## src/rtl/cordic_pkg.sv

```systemverilog
// Shared types and constants for the CORDIC sin/cos iteration sequencer.
// The arctangent table holds atan(2^-i) in IEEE-754 single precision.
package cordic_pkg;

    typedef enum logic [2:0] {
        IDLE = 3'd0,
        S0   = 3'd1,
        S1   = 3'd2,
        S2   = 3'd3,
        DONE = 3'd4
    } state_t;

    localparam logic [31:0] K_INIT  = 32'h3F1B74EE;
    localparam logic [31:0] FP_ONE  = 32'h3F800000;
    localparam logic [31:0] FP_HALF = 32'h3F000000;
    localparam logic [31:0] FP_ZERO = 32'h00000000;

    // From i = 12 onward atan(2^-i) rounds to 2^-i exactly in single precision.
    localparam logic [31:0] ATAN_TABLE [32] = '{
        32'h3F490FDB, 32'h3EED6338, 32'h3E7ADBB0, 32'h3DFEADD5,
        32'h3D7FAADE, 32'h3CFFEAAE, 32'h3C7FFAAB, 32'h3BFFFEAB,
        32'h3B7FFFAB, 32'h3AFFFFEB, 32'h3A7FFFFB, 32'h39FFFFFF,
        32'h39800000, 32'h39000000, 32'h38800000, 32'h38000000,
        32'h37800000, 32'h37000000, 32'h36800000, 32'h36000000,
        32'h35800000, 32'h35000000, 32'h34800000, 32'h34000000,
        32'h33800000, 32'h33000000, 32'h32800000, 32'h32000000,
        32'h31800000, 32'h31000000, 32'h30800000, 32'h30000000
    };

    function automatic logic [31:0] fp_neg(input logic [31:0] v);
        return {~v[31], v[30:0]};
    endfunction

endpackage

```

## src/rtl/cordic_sin_seq_atan_rom.sv

```systemverilog
// Combinational lookup of atan(2^-idx) from the shared table.
module cordic_atan_rom
    import cordic_pkg::*;
(
    input  logic [4:0]  idx,
    output logic [31:0] atan
);

    assign atan = ATAN_TABLE[idx];

endmodule

```

## src/rtl/cordic_sin_seq.sv

```systemverilog
// CORDIC rotation-mode sequencer: three shared mul/add operations per iteration,
// with the 2^-i shift kept as a running product halved every iteration.
//
// state | meaning
// IDLE  | waiting for start, shared ports driven to zero
// S0    | xs = x*scale, z += -/+atan_i, latch direction from z sign
// S1    | ys = y*scale, y += -/+xs
// S2    | scale *= 0.5, x += +/-ys, advance or finish
// DONE  | results valid, one-cycle done pulse
module cordic_sin_seq
    import cordic_pkg::*;
#(
    parameter int unsigned N = 16
) (
    input  logic        clk,
    input  logic        reset,
    input  logic        start,
    input  logic [31:0] theta,
    output logic        busy,
    output logic        done,
    output logic [31:0] sin_out,
    output logic [31:0] cos_out,
    output logic [31:0] mul_a,
    output logic [31:0] mul_b,
    input  logic [31:0] mul_p,
    output logic [31:0] add_a,
    output logic [31:0] add_b,
    input  logic [31:0] add_s
);

    localparam logic [4:0] I_LAST = 5'(N - 1);

    state_t      st, st_nxt;
    logic [31:0] x, y, z, scale, xs, ys;
    logic        d;
    logic [4:0]  i;
    logic [31:0] atan;

    cordic_atan_rom u_atan_rom (
        .idx  (i),
        .atan (atan)
    );

    assign busy = (st != IDLE);
    assign done = (st == DONE);

    always_comb begin
        st_nxt = st;
        mul_a  = FP_ZERO;
        mul_b  = FP_ZERO;
        add_a  = FP_ZERO;
        add_b  = FP_ZERO;
        case (st)
            IDLE: begin
                if (start) st_nxt = S0;
            end
            S0: begin
                // Direction is not registered yet here, so use z's sign directly.
                mul_a  = x;
                mul_b  = scale;
                add_a  = z;
                add_b  = z[31] ? atan : fp_neg(atan);
                st_nxt = S1;
            end
            S1: begin
                mul_a  = y;
                mul_b  = scale;
                add_a  = y;
                add_b  = d ? fp_neg(xs) : xs;
                st_nxt = S2;
            end
            S2: begin
                mul_a  = scale;
                mul_b  = FP_HALF;
                add_a  = x;
                add_b  = d ? ys : fp_neg(ys);
                st_nxt = (i == I_LAST) ? DONE : S0;
            end
            DONE: begin
                st_nxt = IDLE;
            end
            default: st_nxt = IDLE;
        endcase
    end

    always_ff @(posedge clk or posedge reset) begin
        if (reset) begin
            st      <= IDLE;
            x       <= FP_ZERO;
            y       <= FP_ZERO;
            z       <= FP_ZERO;
            xs      <= FP_ZERO;
            ys      <= FP_ZERO;
            d       <= 1'b0;
            scale   <= FP_ONE;
            i       <= '0;
            sin_out <= FP_ZERO;
            cos_out <= FP_ZERO;
        end else begin
            st <= st_nxt;
            case (st)
                IDLE: begin
                    if (start) begin
                        x     <= K_INIT;
                        y     <= FP_ZERO;
                        z     <= theta;
                        scale <= FP_ONE;
                        i     <= '0;
                    end
                end
                S0: begin
                    d  <= z[31];
                    xs <= mul_p;
                    z  <= add_s;
                end
                S1: begin
                    ys <= mul_p;
                    y  <= add_s;
                end
                S2: begin
                    scale <= mul_p;
                    x     <= add_s;
                    // x's final value is on add_s this cycle; y settled in S1.
                    if (i == I_LAST) begin
                        cos_out <= add_s;
                        sin_out <= y;
                    end else begin
                        i <= i + 5'd1;
                    end
                end
                default: ;
            endcase
        end
    end

endmodule

```

## config.mk

```make
export PLATFORM = asap7
export DESIGN_NAME = cordic_sin_seq
export DESIGN_NICKNAME = d
export VERILOG_FILES = /design/src/rtl/cordic_pkg.sv /design/src/rtl/cordic_sin_seq_atan_rom.sv /design/src/rtl/cordic_sin_seq.sv
export SDC_FILE = /design/constraint.sdc
export NUM_CORES = 1
export LEC_CHECK = 0
export ABC_AREA = 0
export BUFFER_PORTS_ARGS = -buffer_cell BUFx4_ASAP7_75t_R
export CAP_MARGIN = 20
export CORE_MARGIN = 0.75
export CORE_UTILIZATION = 62
export CORNER = TC
export CTS_CLUSTER_SIZE = 10
export DETAILED_ROUTE_END_ITERATION = 7
export GPL_ROUTABILITY_DRIVEN = 0
export HOLD_SLACK_MARGIN = 5.0
export PLACE_DENSITY = 0.95
export SYNTH_ARGS = -nofsm -noshare
export SYNTH_HDL_FRONTEND = slang
export SYNTH_SLANG_ARGS = --single-unit
```

## constraint.sdc

```tcl
# times in ps, capacitances in fF
create_clock -name clk -period 3540 [get_ports clk]
set_clock_uncertainty 15 [all_clocks]
set_input_delay 1062 -clock clk [delete_from_list [all_inputs] [get_ports clk]]
set_output_delay 1062 -clock clk [all_outputs]
set_load 10 [all_outputs]
```

[Word-level counts from Yosys, hierarchy flattened]
Memories as Yosys holds them, arrays and structs flattened.
Index checks and enable logic that the tools add are counted.
Storage, ports and cells
  output and inout port bits: 194
  bits in read-only memories: 1024
  bits in registers: 265
  input bits: 99
  memories: 1
Operators by class
  equality and inequality tests: 7
  bitwise gates (word level): 4
  add/subtract/negate cells: 1
  muxes and demuxes: 23
  $lt $le $gt $ge: 1
  reduce and logical (&&, ||, !) cells: 11
Memory list
  (no name shown): depth 32, bits a word 32, read ports 1, clocked after memory_dff 0, write ports 0, RTL line cordic_sin_seq_atan_rom.sv:9  | assign atan = ATAN_TABLE[idx];
Operators with widths (number)
  $pmux W32 S2: 5
  $mux W32: 9
  $pmux W32 S3: 3
  $pmux W3 S4: 1
  $mux W5: 2
  $pmux W5 S2: 1
  $reduce_and A2 Y1: 4
  $eq A3 B2 Y1 const B: 2
  $ge A6 B6 Y1 const B: 1
  $mux W3: 2
  $not A5 Y6: 1
  $reduce_bool A2 Y1: 3
  $add A5 B1 Y5 const B: 1
  $eq A5 B4 Y1 const B: 1
  $ne A2 B2 Y1 const B: 2
  $eq A3 B1 Y1 const B: 1
  $eq A3 B3 Y1 const B: 1
  $logic_not A3 Y1: 1
  $not A1 Y1: 3
  $reduce_and A3 Y1: 1
  $reduce_bool A3 Y1: 1
  $reduce_or A2 Y1: 1

[Logic depth before layout (Yosys ltp)]
Gate-level depths: netlist of the first run.
  depth after elaboration: 7
  mapped depth: 8
  gate-level depth less buffers: 4

[Modules after synthesis]
From an unflattened synthesis of the first run, not the netlist that was laid out.
Unflattened totals
  cell total of the unflattened synthesis: 1546
  area, all modules: 221.310 um2
Modules (own cells, without submodules)
  cordic_sin_seq: cells each 1482, instances 1, area each 214.530 um2
  cordic_atan_rom: cells each 64, instances 1, area each 6.780 um2

[Worst setup path after synthesis of the first run]
No wires, ideal clock.
  kind: register -> output
  from: register st[2]
  to: output add_b[10]
  path slack: 2183.0 ps
  cell stages (with the launch flop): 8
  arrival time: 280.0 ps
  cell sequence: DFFASRHQNx1 BUFx3 NAND2x1 OR2x2 BUFx2 BUFx3 OAI22x1 AO21x1
Between the ends
  longest elaborated chain between the ends: 2
  elaborated cells on any way between the ends: 4
  those cells by class: 3 x eq/ne; 1 x mux
Ends and longest elaborated chain
  start: declaration: RTL line cordic_sin_seq.sv:33  | state_t st, st_nxt;
  start signal: assignment: RTL line cordic_sin_seq.sv:100  | st <= st_nxt;
  $eq A3 B2 Y1 / $eq A3 B1 Y1 (equally long branches): RTL line cordic_sin_seq.sv:53  | case (st)
  $pmux W32 S3 (*): RTL line cordic_sin_seq.sv:53
  end: declaration: RTL line cordic_sin_seq.sv:27  | output logic [31:0] add_b,
Every way passes the cells marked *; elsewhere a longest branch is shown, timed or not.

[Worst setup path after layout of the first run]
  from: register st[0]
  to: output mul_b[8]
Between the ends
  longest elaborated chain between the ends: 3
  elaborated cells on any way between the ends: 5
  those cells by class: 3 x eq/ne; 1 x mux; 1 x reduce/logical
Ends and longest elaborated chain
  $eq A3 B1 Y1 / $eq A3 B2 Y1 (equally long branches): RTL line cordic_sin_seq.sv:53
  $reduce_or A2 Y1 (no source line)
  $pmux W32 S2 (*): RTL line cordic_sin_seq.sv:53
  end: declaration: RTL line cordic_sin_seq.sv:24  | output logic [31:0] mul_b,
Marked as above.

==> impl_summary.md, run 1 <==
STA
The relative slew slack is -0.307%. The final clock period utilization by the worst path is 49.2%. Adding up every negative setup slack in the final design gives 0 ps.

The number of failing setup endpoints in the final timing report is 0. Static timing analysis puts the maximum clock frequency at 574 MHz. The number of pins exceeding their max-slew limit in the final report came to 9.

At the pin with the least slew margin, the transition time is 321 ps. The number of hold violations in the final report is 0. Counting I/O delays and the setup requirement, the final critical path takes 1742 ps.

Setup repair after global routing left no endpoint under its margin.

Clock network
The number of buffers inserted by post-CTS setup repair is 0. The post-cts resize count is 0. For this design, the sink count on the clock tree is 265. In this run the number of H-tree levels came out at 1. For the worst-skew pair, the clock arrives at the later sink with an insertion delay of 106 ps. The maximum root-to-sink buffer count is 3. The clock-pin slew of the registers on the worst-case setup and hold paths is 16 ps. The cell sitting at the root of the clock tree is a BUFx4_ASAP7_75t_R. The number of clock buffers added by TritonCTS is 31. The TritonCTS clock tree is done. The number of hold buffers added after CTS was 0.

GRT
The via count of the first global-routing pass is 14900. The pin count of the biggest net entering global routing is 171. The total congestion overflow after global routing is 0. The first global-routing pass estimated 8.18 mm of wire. The global-route total usage across every layer is 15.6%.

Routing
The M3 wire length is 2.61 mm. Using the TritonRoute via totals, the vias-per-cell ratio works out to 7.75. In the detailed route, the total length drawn on M4 is 974 microns. The number of vias in the routed layout is 16500. The pre-antenna-repair detailed-routing pass consisted of 4 iterations.

After detailed routing, the total wire length is 5.35 mm. The M2 routed wirelength after detailed routing is 1.50 mm. Once detail routing completed, the nets flagged for antenna violations numbered 0. The first-iteration detailed-routing DRC count is 541. The wire length per cell is 2.51 microns. After detailed routing, the number of remaining DRC violations is 0.

Critical path
The setup slack on the worst flop-to-flop path is 2937 ps. The endpoint identified for the worst register-to-register timing path is x[21]. The signal on the critical path passes through NAND2x1, OR2x2, BUFx3, AND2x2, NOR2x1, BUFx4. The worst setup path is captured at an output port. The slowest stage of the critical path belongs to the cell AND2x2_ASAP7_75t_R. The data required time at the worst endpoint is 2463 ps. The sort of element at the start of the critical path is a register.

The origin of the critical flop-to-flop path is st[1]. The data arrival time of the critical path is 665 ps. The buffering stage count on the worst path with inverters included is 2. The kind of critical path is register to output port. The stage delay of the slowest cell on the critical path is 119 ps. In this run the worst path has a maximum fanout of 47. For the worst flop-to-flop path, the logic depth is 5. Broken down by cell family, the worst path's largest delay share belongs to simple AND/OR/NAND/NOR gates.

Worst hold path
The beginning of the worst hold path is x[14]. Counting instances, the worst hold path has a depth of 1. The min-delay analysis places its worst path in the category register to register. The destination of the worst hold path is x[14].

Synthesis
The netlist uses 32 different library cells. By area, the combinational part of the netlist is dominated by compound AO/OA/AOI/OAI gates. The yosys synthesis warning count is 1. Sorting the synthesized cells by how often they occur yields DFFASRHQNx1_ASAP7_75t_R (265), INVx1_ASAP7_75t_R (241), OA21x2_ASAP7_75t_R (200). Of the total synthesized cell area, the portion taken by AND, OR, NAND and NOR gates is 12.3%. The synthesized netlist devotes 0.0612% of its cell area to adder and majority cells. Summing every instance area after synthesis gives 215 sq um. In this run the biggest area consumer among cell types represents 46.8% of the synthesized area. In the post-synthesis netlist, the biggest area contributors are DFFASRHQNx1_ASAP7_75t_R (47%), OA21x2_ASAP7_75t_R (9.5%), AO21x1_ASAP7_75t_R (5.0%), INVx1_ASAP7_75t_R (4.9%), AO22x1_ASAP7_75t_R (4.2%). The average instance in the mapped netlist occupies 0.143 sq um. The proportion of register bits with asynchronous set or reset after synthesis is 100%. The most frequent cell after synthesis is DFFASRHQNx1_ASAP7_75t_R. Sequential elements use 46.8% of the synthesized area.

Synthesis inferred 265 register bits. Among all flip-flop cells after synthesis, the most frequent one is DFFASRHQNx1_ASAP7_75t_R. The area fraction in compound gates after synthesis is 30.5%. The synthesized-area fraction occupied by xor and xnor cells is 0.150%. The synthesized instance count is 1499. The largest area contributor in the synthesized netlist is DFFASRHQNx1_ASAP7_75t_R.

Layout
The fraction of layout instances using a drive strength above 1 is 35.9%. After the last flow step, the layout net total stands at 2077. 0 antenna diodes ended up in the layout. From synthesis to final layout, the design area changed by 20.1%. The number of non-filler instances in the completed layout is 2126.

Floorplanning
The die is 20.1 microns wide. After floorplanning, the core was sized to cover 341 sq um. The count of boundary I/O pins is 293. The die is 20.1 microns tall. The initial core utilization is 62.9%. After floorplanning, the core was divided into 68 placement rows.

The total die area is 404 sq um.

Pwr
The static power due to leakage is 202 nW. The power density normalized to cell area is 652 nW/um^2. The maximum VDD drop is 0.000359 V.

Placement
During placement, the flow inserted port buffers numbering 292. The sum of net half-perimeters after detailed placement is 3.69 mm. After detailed placement, the design holds a cell count of 2080.

Job
Max-cap violations in this run came to 0.

Outcome
The checks that failed: max-slew violations. The flow ran to the end, but the final reports show violations.
-- cells in the final DEF, fill, tap and decap left out, drive strengths merged --
| cell type | Yosys | final |
|---|---|---|
| AO21 | 123 | 123 |
| OAI21 | 7 | 7 |
| AND3 | 8 | 8 |
| AO211 | 32 | 32 |
| AO221 | 17 | 17 |
| AND4 | 1 | 1 |
| INV | 242 | 243 |
| AOI21 | 6 | 6 |
| OR3 | 41 | 41 |
| OA21 | 200 | 200 |
| DFFASRHQN | 265 | 265 |
| OA211 | 63 | 63 |
| BUF | 127 | 353 |
| XNOR2 | 2 | 2 |
| AND2 | 11 | 11 |
| OR5 | 1 | 1 |
| NAND2 | 103 | 103 |
| TIEHI | 1 | 265 |
| OA22 | 3 | 3 |
| AO22 | 69 | 69 |
| OAI22 | 12 | 12 |
| OA222 | 2 | 2 |
| MAJ | 1 | 1 |
| OR2 | 40 | 40 |
| NAND3 | 1 | 1 |
| OR4 | 2 | 2 |
| NOR2 | 92 | 92 |
| AOI22 | 27 | 27 |
-- metal layers --
metal  up-vias  GRT usage (%)  share of wire (%)
M7           -              0                  0
M6           0              0              0.019
M5           2           4.44                4.8
M4         284           5.12                 18
M3        1787           31.6                 49
M2        8701           35.9                 28
M1        5697              -                  -
-- sequential cells by signal (all words and copies together), names as in the netlist --
| signal | cells |
|---|---|
| cos_out | 32 |
| d | 1 |
| i | 5 |
| scale | 32 |
| sin_out | 32 |
| st | 3 |
| x | 32 |
| xs | 32 |
| y | 32 |
| ys | 32 |
| z | 32 |
-- power breakdown --
group / total, W / switching [W] / internal (W)
Sequential: 0.0000773 / 0.00000335 / 0.0000739
Clock: 0.0000632 / 0.0000300 / 0.0000332
Combinational: 0.0000274 / 0.0000157 / 0.0000115
-- stage by stage --
| stage | util (%) | hold WS [ps] | worst slack (ps) | power (W) | instance area (sq um) |
|---|---|---|---|---|---|
| 6_report | 75.5 | 47.2 | 1798 | 0.000168 | 258 |
| 5_1_grt | 75.5 | 48.9 | 1783 | 0.000172 | 258 |
| 4_1_cts | 75.4 | 46.8 | 1813 | 0.000167 | 257 |
| 3_5_place_dp | 73.5 | 46.6 | 1925 | 0.000106 | 251 |
| 3_3_place_gp | 73.4 | 46.3 | 1941 | 0.000105 | 250 |
| 2_1_floorplan | - | 44.2 | 1447 | 0.0000982 | 226 |
-- area by class of cell --
cell class                 instances  area [sq um]
clock inverter                     1        0.0729
tap                              136          3.97
multi-input combinational        864          92.4
tie                              265          11.6
sequential                       265           100
clock buffer                      44          6.36
inverter                         242          10.7
fill                            1534          83.5
timing repair buffer             309          32.1
-- worst max path at each step --
stage           from        end  slack, ps  cells after the start
3_5_place_dp   st[1]   mul_b[8]       1925                      7
5_1_grt        st[0]   mul_b[8]       1783                      6
2_1_floorplan  reset  scale[23]       1447                      1
3_3_place_gp   st[1]   mul_b[1]       1941                      7
6_report       st[0]   mul_b[8]       1798                      6
4_1_cts        st[1]   mul_b[8]       1813                      7
-- logic make-up after synthesis --
kind of cell	after synthesis
xor gates and xnor gates	2
adders and majority gates	1
other	1
AOI/OAI and AO/OA	561
and+or+nand+nor	300
DFF	265
buffers and inverters	369
Note: power is estimated with default switching activity, not from simulation.
==> run 2, diff against run 1 <==
--- a/config.mk
+++ b/config.mk
@@ -9,13 +9,13 @@
 export BUFFER_PORTS_ARGS = -buffer_cell BUFx4_ASAP7_75t_R
 export CAP_MARGIN = 20
 export CORE_MARGIN = 0.75
-export CORE_UTILIZATION = 62
+export CORE_UTILIZATION = 57
 export CORNER = TC
 export CTS_CLUSTER_SIZE = 10
 export DETAILED_ROUTE_END_ITERATION = 7
 export GPL_ROUTABILITY_DRIVEN = 0
 export HOLD_SLACK_MARGIN = 5.0
-export PLACE_DENSITY = 0.95
+export PLACE_DENSITY = 0.89
 export SYNTH_ARGS = -nofsm -noshare
 export SYNTH_HDL_FRONTEND = slang
 export SYNTH_SLANG_ARGS = --single-unit
==> constraint.sdc (replaced) <==
# times in ps, capacitances in fF
create_clock -name clk -period 1820 [get_ports clk]
set_clock_uncertainty 15 [all_clocks]
set_input_delay 546 -clock clk [delete_from_list [all_inputs] [get_ports clk]]
set_output_delay 546 -clock clk [all_outputs]
set_load 10 [all_outputs]
==> run 2 against run 1 <==
Compared with the run above:
- the run now ends clean
- non-clock buffer count shrank 1
- register-to-register slack got worse by 1700 ps
- combinational power rose by 93%
- total power is 94% higher
- clock-buffer cell count down 1
- clock power up 95%
- via count fell by 0.21%
- global-route usage fell by 1.1 points
- core utilization is 6.2 points lower
- critical endpoint is now mul_b[21]
- worst setup slack got worse by 1200 ps
- largest power group unchanged
==> impl_summary.md, run 2 (same netlist as run 1, synthesis figures left out) <==
Routing
In this run, the number of DRC markers left after iteration 0 of detailed routing was 523. The routed design has 5.41 mm of wire. The number of design rule violations left after detail routing is 0. The via density per instance is 7.72. The number of antenna-violating nets in the routed design is 0. The wire length per cell is 2.54 microns. The first detailed-routing pass took 4 iterations. The routed layout has 16400 vias.

Clock network
The root buffer cell is BUFx4_ASAP7_75t_R. After clock tree synthesis, the clock-pin slew on the worst setup and hold paths is 16 ps. The number of clock buffers added by TritonCTS is 31. The number of hold-repair buffers added at the cts stage is 0. The CTS sink count is 265. The post-cts resize count is 0. In this run the number of H-tree levels came out at 1. No sink is reached through more buffers than the 3 on the longest clock path. Clock latency on the worst-skew pair, taken at its later pin, is 103 ps. The number of buffers inserted by post-CTS setup repair is 0.

The TritonCTS clock tree is done.

Job
The number of max-cap violations is 0.

Floorplanning
The die is 20.9 microns wide. The total core area is 372 sq um. The total die area is 437 sq um. In this run the count of I/O pins placed on the die edge is 293. The height of the die is 20.9 microns. The number of rows created at floorplan is 71. The initial utilization of the core area, before any placement, comes to 57.7%.

GRT
Summed over all layers, the global routing overflow is 0. The pin count of the biggest net entering global routing is 189. The global-route total usage across every layer is 14.5%. The via count of the first global-routing pass is 14900. The first global-routing pass estimated 8.16 mm of wire.

Pwr
Summed over all cells, the static leakage comes to 202 nW. The power density normalized to cell area is 1260 nW/um^2. The portion of total power attributed to the clock network is 37.6%.

The total net switching power is 0.0000947 W. The total chip power is 0.000326 W. Per report_power, the sequential group accounts for 46.1% of the total. The cell-internal power is 0.000231 W. Combinational logic burns 16.3% of the power.

The net switching fraction of the power is 29.0%. IR analysis of the VDD net gives a maximum drop of 0.000568 V.

STA
The fmax is 804 MHz. The final clock period utilization by the worst path is 68.4%. Setup repair after global routing left no endpoint under its margin.

The accumulated negative setup slack is 0 ps. The worst hold slack is 46.0 ps. For the pin with the worst max-slew slack, the measured transition is 273 ps. The relative slew slack is 14.7%. The smallest clock period supported by the final layout is computed as 1244 ps. The number of pins exceeding their max-slew limit in the final report is 0.

The number of hold violations in the final report is 0. The number of failing setup endpoints in the final timing report is 0.

Critical path
The critical path capture point type is an output port. The critical path is of the register to output port type. The maximum fanout count along the critical path is 70. At the worst endpoint, the required time is 1259 ps. STA classifies the critical path startpoint as a register.

The data arrival time of the critical path is 683 ps.

Layout
The most frequent standard cell in the layout excluding fill and tap cells is BUFx4_ASAP7_75t_R. The repair_antennas step left the layout with diodes totalling 0. In the final design database the tool counted 2076 nets. The fraction of layout instances using a drive strength above 1 is 35.8%. The number of non-filler instances in the completed layout is 2129. Leaving out fill and tap cells, the most frequent cells in the layout are BUFx4_ASAP7_75t_R (295), DFFASRHQNx1_ASAP7_75t_R (265), TIEHIx1_ASAP7_75t_R (265).

The layout overhead on the synthesized area is 20.1%. Summing all non-filler instances in the final layout gives an area of 258 sq um.

Outcome
The run finished with clean final reports.

Placement
In this run the cell area measured after placement is 251 sq um. The sum of net half-perimeters after detailed placement is 3.68 mm. Once placement completed, the tool counted placed cells totaling 2085. During placement, the flow inserted port buffers numbering 292.

Worst hold path
The worst hold path belongs to the class register to register.
run 2: cell types whose count changed in the layout (fill, tap and decap cells not counted):
cell	before	now
BUFx8_ASAP7_75t_R	30	31
BUFx3_ASAP7_75t_R	12	10
INVx3_ASAP7_75t_R	1	0
BUFx6f_ASAP7_75t_R	1	2
BUFx2_ASAP7_75t_R	11	9
BUFx12_ASAP7_75t_R	1	0
BUFx10_ASAP7_75t_R	2	3
run 2: critical path, cell delays in order (launching register included):
cell and delay, ps:
DFFASRHQNx1_ASAP7_75t_R 55, BUFx3_ASAP7_75t_R 48, NAND2x1_ASAP7_75t_R 110, OR2x2_ASAP7_75t_R 115
AND2x2_ASAP7_75t_R 123, NOR2x1_ASAP7_75t_R 30, BUFx4_ASAP7_75t_R 45
run 2: cell type report:
cell class | count | area [sq um]
Fill cell | 1766 | 114
Sequential cell | 265 | 100
Inverter | 242 | 10.7
Tap cell | 142 | 4.14
Clock buffer | 43 | 6.39
Tie cell | 265 | 11.6
Timing Repair Buffer | 308 | 32.0
Multi-Input combinational cell | 864 | 92.4
run 2: path summary, 6_finish.rpt:
path | from | end | slack [ps] | cells past startpoint
min in group asynchronous | reset | xs[30] | 452 | 2
max in group asynchronous | reset | z[16] | 1057 | 4
setup reg to reg | st[1] | z[28] | 1257 | 7
hold / removal | x[17] | x[17] | 46 | 1
hold reg to reg | x[17] | x[17] | 46 | 1
setup / recovery | st[2] | mul_b[21] | 576 | 6
run 2: through the flow:
step	worst slack, ps	util [%]
after global routing	563	69.3
after floorplan	243	-
after global placement	686	67.4
after detailed placement	672	67.5
final	576	69.3
after CTS	561	69.2
run 2: power by group through the flow:
stage | combinational [W] | clock, W | sequential (W)
CTS | 0.0000524 | 0.000122 | 0.000150
finish | 0.0000530 | 0.000123 | 0.000150
detailed placement | 0.0000522 | 0 | 0.000153
floorplan | 0.0000374 | 0 | 0.000153
global route | 0.0000551 | 0.000128 | 0.000151
global placement | 0.0000517 | 0 | 0.000153
run 2: routing by layer:
metal	track usage, %	vias to the layer above	routed length, microns
M2	34.7	8894	1700
M7	0	-	0
M6	0	0	1
M3	29.7	1573	2660
M1	-	5693	-
M5	3.93	2	246
M4	3.23	275	806
==> run 3, diff against run 2 <==
--- a/config.mk
+++ b/config.mk
@@ -5,7 +5,7 @@
 export SDC_FILE = /design/constraint.sdc
 export NUM_CORES = 1
 export LEC_CHECK = 0
-export ABC_AREA = 0
+export ABC_AREA = 1
 export BUFFER_PORTS_ARGS = -buffer_cell BUFx4_ASAP7_75t_R
 export CAP_MARGIN = 20
 export CORE_MARGIN = 0.75
==> constraint.sdc (replaced) <==
# times in ps, capacitances in fF
create_clock -name clk -period 1180 [get_ports clk]
set_clock_uncertainty 15 [all_clocks]
set_input_delay 354 -clock clk [delete_from_list [all_inputs] [get_ports clk]]
set_output_delay 354 -clock clk [all_outputs]
set_load 10 [all_outputs]
==> run 3 against run 2 <==
Compared with the run above:
- the flow now finishes with violations (max-slew violations)
- final cell count barely moved
- sequential power grew to 3.2 times the previous value
- flip-flop and latch count unchanged
- worst hold slack worse by 5.0 ps
- core utilization up 1.4 points
- final area shrank 1.4%
- critical path depth grew 1
- worst setup slack got worse by 430 ps
==> impl_summary.md, run 3 <==
Clock network
The total CTS buffers is 34. In this run, post-CTS repair resized a total of 0 instances. For this design, the sink count on the clock tree is 265.

In this run the clock root is driven by a BUFx4_ASAP7_75t_R. The H-tree depth is 2. Buffers inserted to repair hold after CTS numbered 0. The maximum root-to-sink buffer count is 3. TritonCTS built the clock tree. Clock-pin slew was measured on the worst setup and hold paths at 15 ps.

The number of buffers inserted by post-CTS setup repair is 0. The worst-skew pair later-pin latency is 93 ps.

Critical path
Across all register-to-register paths, the minimum setup slack is 595 ps. The cell type group with the largest total delay on the critical path is simple AND/OR/NAND/NOR gates. The largest single stage delay on the critical path is 89 ps. The slowest stage of the critical path belongs to the cell NOR2x2_ASAP7_75t_R. The signal on the critical path passes through NAND2x1, NOR2x2, BUFx10, NOR2x1, BUFx3, OAI22x1, BUFx4. The buffering stage count on the worst path with inverters included is 3. The origin of the critical flop-to-flop path is st[0]. In this run the worst path has a maximum fanout of 104. The source of the critical timing path is st[1]. STA puts the critical path data required time at 811 ps. The kind of critical path is register to output port.

The data arrival time of the critical path is 669 ps. The sort of element at the start of the critical path is a register. The critical path capture point type is an output port.

STA
Adding up every negative setup slack in the final design gives 0 ps. Setup repair after global routing left no endpoint under its margin. The minimum clock period after layout is 1038 ps.

The relative slew slack is -21.6%. Based on the critical path, the design can be clocked at up to 963 MHz. The number of failing setup endpoints in the final timing report is 0. The worst-margin pin slew is 389 ps. The worst path uses 88.0% of the clock period. The number of hold violations in the final report is 0. The minimum setup slack in the final design is 142 ps. The number of pins exceeding their max-slew limit in the final report is 72.

Pwr
The maximum VDD drop is 0.00279 V. The net switching fraction of the power is 51.7%. In this run the static leakage power is 175 nW. The total net switching power is 0.000984 W. The portion of total power attributed to the clock network is 11.5%.

The logic gate share of total power is 63.1%. The register share of total power is 25.4%. The cell-internal power is 0.000918 W. In this run the power density over the cells is 7490 nW/um^2.

GRT
The pin count of the biggest net entering global routing is 156. For this run, the total global-route usage over all layers was measured as 14.1%. The total congestion overflow after global routing is 0.

The first global-routing pass estimated 7.52 mm of wire. The via count of the first global-routing pass is 14000.

Synthesis
For this run, the number of Yosys warnings is 1. Of the total synthesized cell area, the portion taken by full adders, half adders and majority gates is 0%. Summed over its instances, the top area cell type makes up 48.7% of the synthesized netlist area. The biggest area contributor in the post-synthesis netlist is DFFASRHQNx1_ASAP7_75t_R. Sequential cells were found to cover 48.7% of the synthesized design area. Counting instances in the post-synthesis netlist gives the leading cell types as DFFASRHQNx1_ASAP7_75t_R (265), INVx1_ASAP7_75t_R (233), NOR2x1_ASAP7_75t_R (202). Ranked by total cell area, the synthesized netlist is headed by DFFASRHQNx1_ASAP7_75t_R (49%), NOR2x1_ASAP7_75t_R (8.6%), OAI21x1_ASAP7_75t_R (7.2%), NAND2x1_ASAP7_75t_R (5.8%), INVx1_ASAP7_75t_R (4.9%). The synthesized netlist devotes 20.4% of its cell area to simple gates. Synthesis handed over a netlist of 1460 instances. The area fraction in compound gates after synthesis is 22.0%. The synthesized-area fraction occupied by xor and xnor cells is 0.311%. In the post-synthesis netlist, the cell with the most instances is DFFASRHQNx1_ASAP7_75t_R. The cell area after technology mapping is 206 sq um. The number of distinct library cells after synthesis is 26.

The synthesized design contains 265 register bits. After synthesis, the share of flip-flops with an asynchronous set or reset is 100%. By area, the combinational part of the netlist is dominated by compound AO/OA/AOI/OAI gates. The synthesized area per cell is 0.141 sq um.

For this run, the leading register cell type out of synthesis is DFFASRHQNx1_ASAP7_75t_R.

Floorplanning
In this run the core area contains 70 standard-cell rows. The initial core utilization is 57.4%. The die covers 421 sq um.

The floorplan step set the die height to 20.5 microns. After floorplanning, the core was sized to cover 359 sq um. Pin placement for this block handled 293 I/O pins.

From left edge to right edge, the die measures 20.5 microns.

Routing
For this block, wires on M2 add up to 1.53 mm. The first TritonRoute pass finished after 4 iterations. The number of design rule violations left after detail routing is 0. The number of antenna-violating nets in the routed design is 0. The total detailed-routing wirelength is 4.84 mm. Dividing the detail-routed wire length by the instance count gives 2.27 microns. After the first detailed-routing iteration, the DRC count stood at 368.

Detailed routing placed a total of 2.43 mm of wire on M3. The via density per instance is 7.09. The number of vias in the routed layout is 15100. Wire segments on M4 add up to 704 microns in the final route.

Layout
The number of non-filler instances in the completed layout is 2130. Of the cells placed in the final design, the portion with a size suffix greater than 1 is 22.7%. The layout overhead on the synthesized area is 23.3%. The number of nets at the end of the flow is 2070.

The library cell used most frequently in the layout, excluding fill and tap cells, is BUFx4_ASAP7_75t_R. The count of fill cells added during filler insertion is 1832. The top cell types in the final layout, fill and taps aside, are BUFx4_ASAP7_75t_R (297), DFFASRHQNx1_ASAP7_75t_R (265), TIEHIx1_ASAP7_75t_R (265). 0 antenna diodes ended up in the layout.

Job
Across the run, the number of max-cap violations was 0.

Placement
After detailed placement, the design holds a cell count of 2075. The port buffer count is 292. The setup slack at placement is 278 ps. The HPWL after detailed placement is 3.35 mm.

Outcome
The final reports fail on max-slew violations. The run finished, with violations left.

Worst hold path
The worst hold path belongs to the class register to register. The startpoint identified for the worst hold timing path is cos_out[9].
[run 3: changes by cell type after synthesis, moves of 33 or more]
cell and delta:
AND2x2_ASAP7_75t_R +62, AO21x1_ASAP7_75t_R -37, AO22x1_ASAP7_75t_R -36, AOI21x1_ASAP7_75t_R +34, BUFx2_ASAP7_75t_R -33, NAND2x1_ASAP7_75t_R +34
NOR2x1_ASAP7_75t_R +110, OA211x2_ASAP7_75t_R -63, OA21x2_ASAP7_75t_R -193, OAI21x1_ASAP7_75t_R +121, OR2x2_ASAP7_75t_R -39
[run 3: cell type report]
cell class / count / area, sq um / share of cell area, %
Sequential cell: 265 / 100 / 39.5
Multi-Input combinational cell: 865 / 88.0 / 34.6
Timing Repair Buffer: 303 / 31.2 / 12.3
Tie cell: 265 / 11.6 / 4.56
Inverter: 237 / 10.6 / 4.18
Clock buffer: 55 / 8.06 / 3.17
Tap cell: 140 / 4.08 / 1.61
[run 3: cells by family (layout without fill, tap and decap cells)]
family | after synthesis | count (layout)
other | 1 | 265
AO/OA/AOI/OAI | 384 | 384
XOR/XNOR | 4 | 4
flip-flops | 265 | 265
AND/OR/NAND/NOR | 477 | 477
buffers and inverters | 329 | 595
[run 3: path summary, 6_finish.rpt]
path / to / cells after the start
worst min register to register: cos_out[9] / 1
worst max-delay path: add_b[28] / 7
worst max register to register: cos_out[5] / 6
max in group asynchronous: scale[16] / 3
min in group asynchronous: cos_out[27] / 2
worst min-delay path: cos_out[9] / 1
[run 3: power groups by stage]
| stage | Sequential [W] | Combinational, W | Clock (W) |
|---|---|---|---|
| final | 0.000482 | 0.00120 | 0.000219 |
| after global routing | 0.000489 | 0.00124 | 0.000229 |
| after CTS | 0.000482 | 0.00120 | 0.000219 |
| after detailed placement | 0.000487 | 0.00119 | 0 |
| after global placement | 0.000485 | 0.00118 | 0 |
| after floorplan | 0.000469 | 0.000950 | 0 |
[run 3: per-stage QoR]
stage	hold slack, ps	cell area, sq um	total power [W]	utilization [%]
6_report	41.0	254	0.00190	70.7
3_3_place_gp	40.6	246	0.00167	68.5
2_1_floorplan	39.2	218	0.00142	-
4_1_cts	41.4	254	0.00190	70.7
3_5_place_dp	41.7	246	0.00168	68.5
5_1_grt	42.6	254	0.00195	70.7
[run 3: routing by layer]
layer  vias up  GRT usage (%)
M7           -              0
M6           0              0
M5           2           2.73
M4         205           4.37
M3        1253           29.5
M2        8254           32.4
M1        5393              -
[run 3: worst register-to-register path, delay by kind of cell (launching register included)]
family / cells / stage delay (ps)
AND/OR/NAND/NOR: 3 / 301
buffers and inverters: 2 / 142
flip-flops: 1 / 95
AO/OA/AOI/OAI: 1 / 20
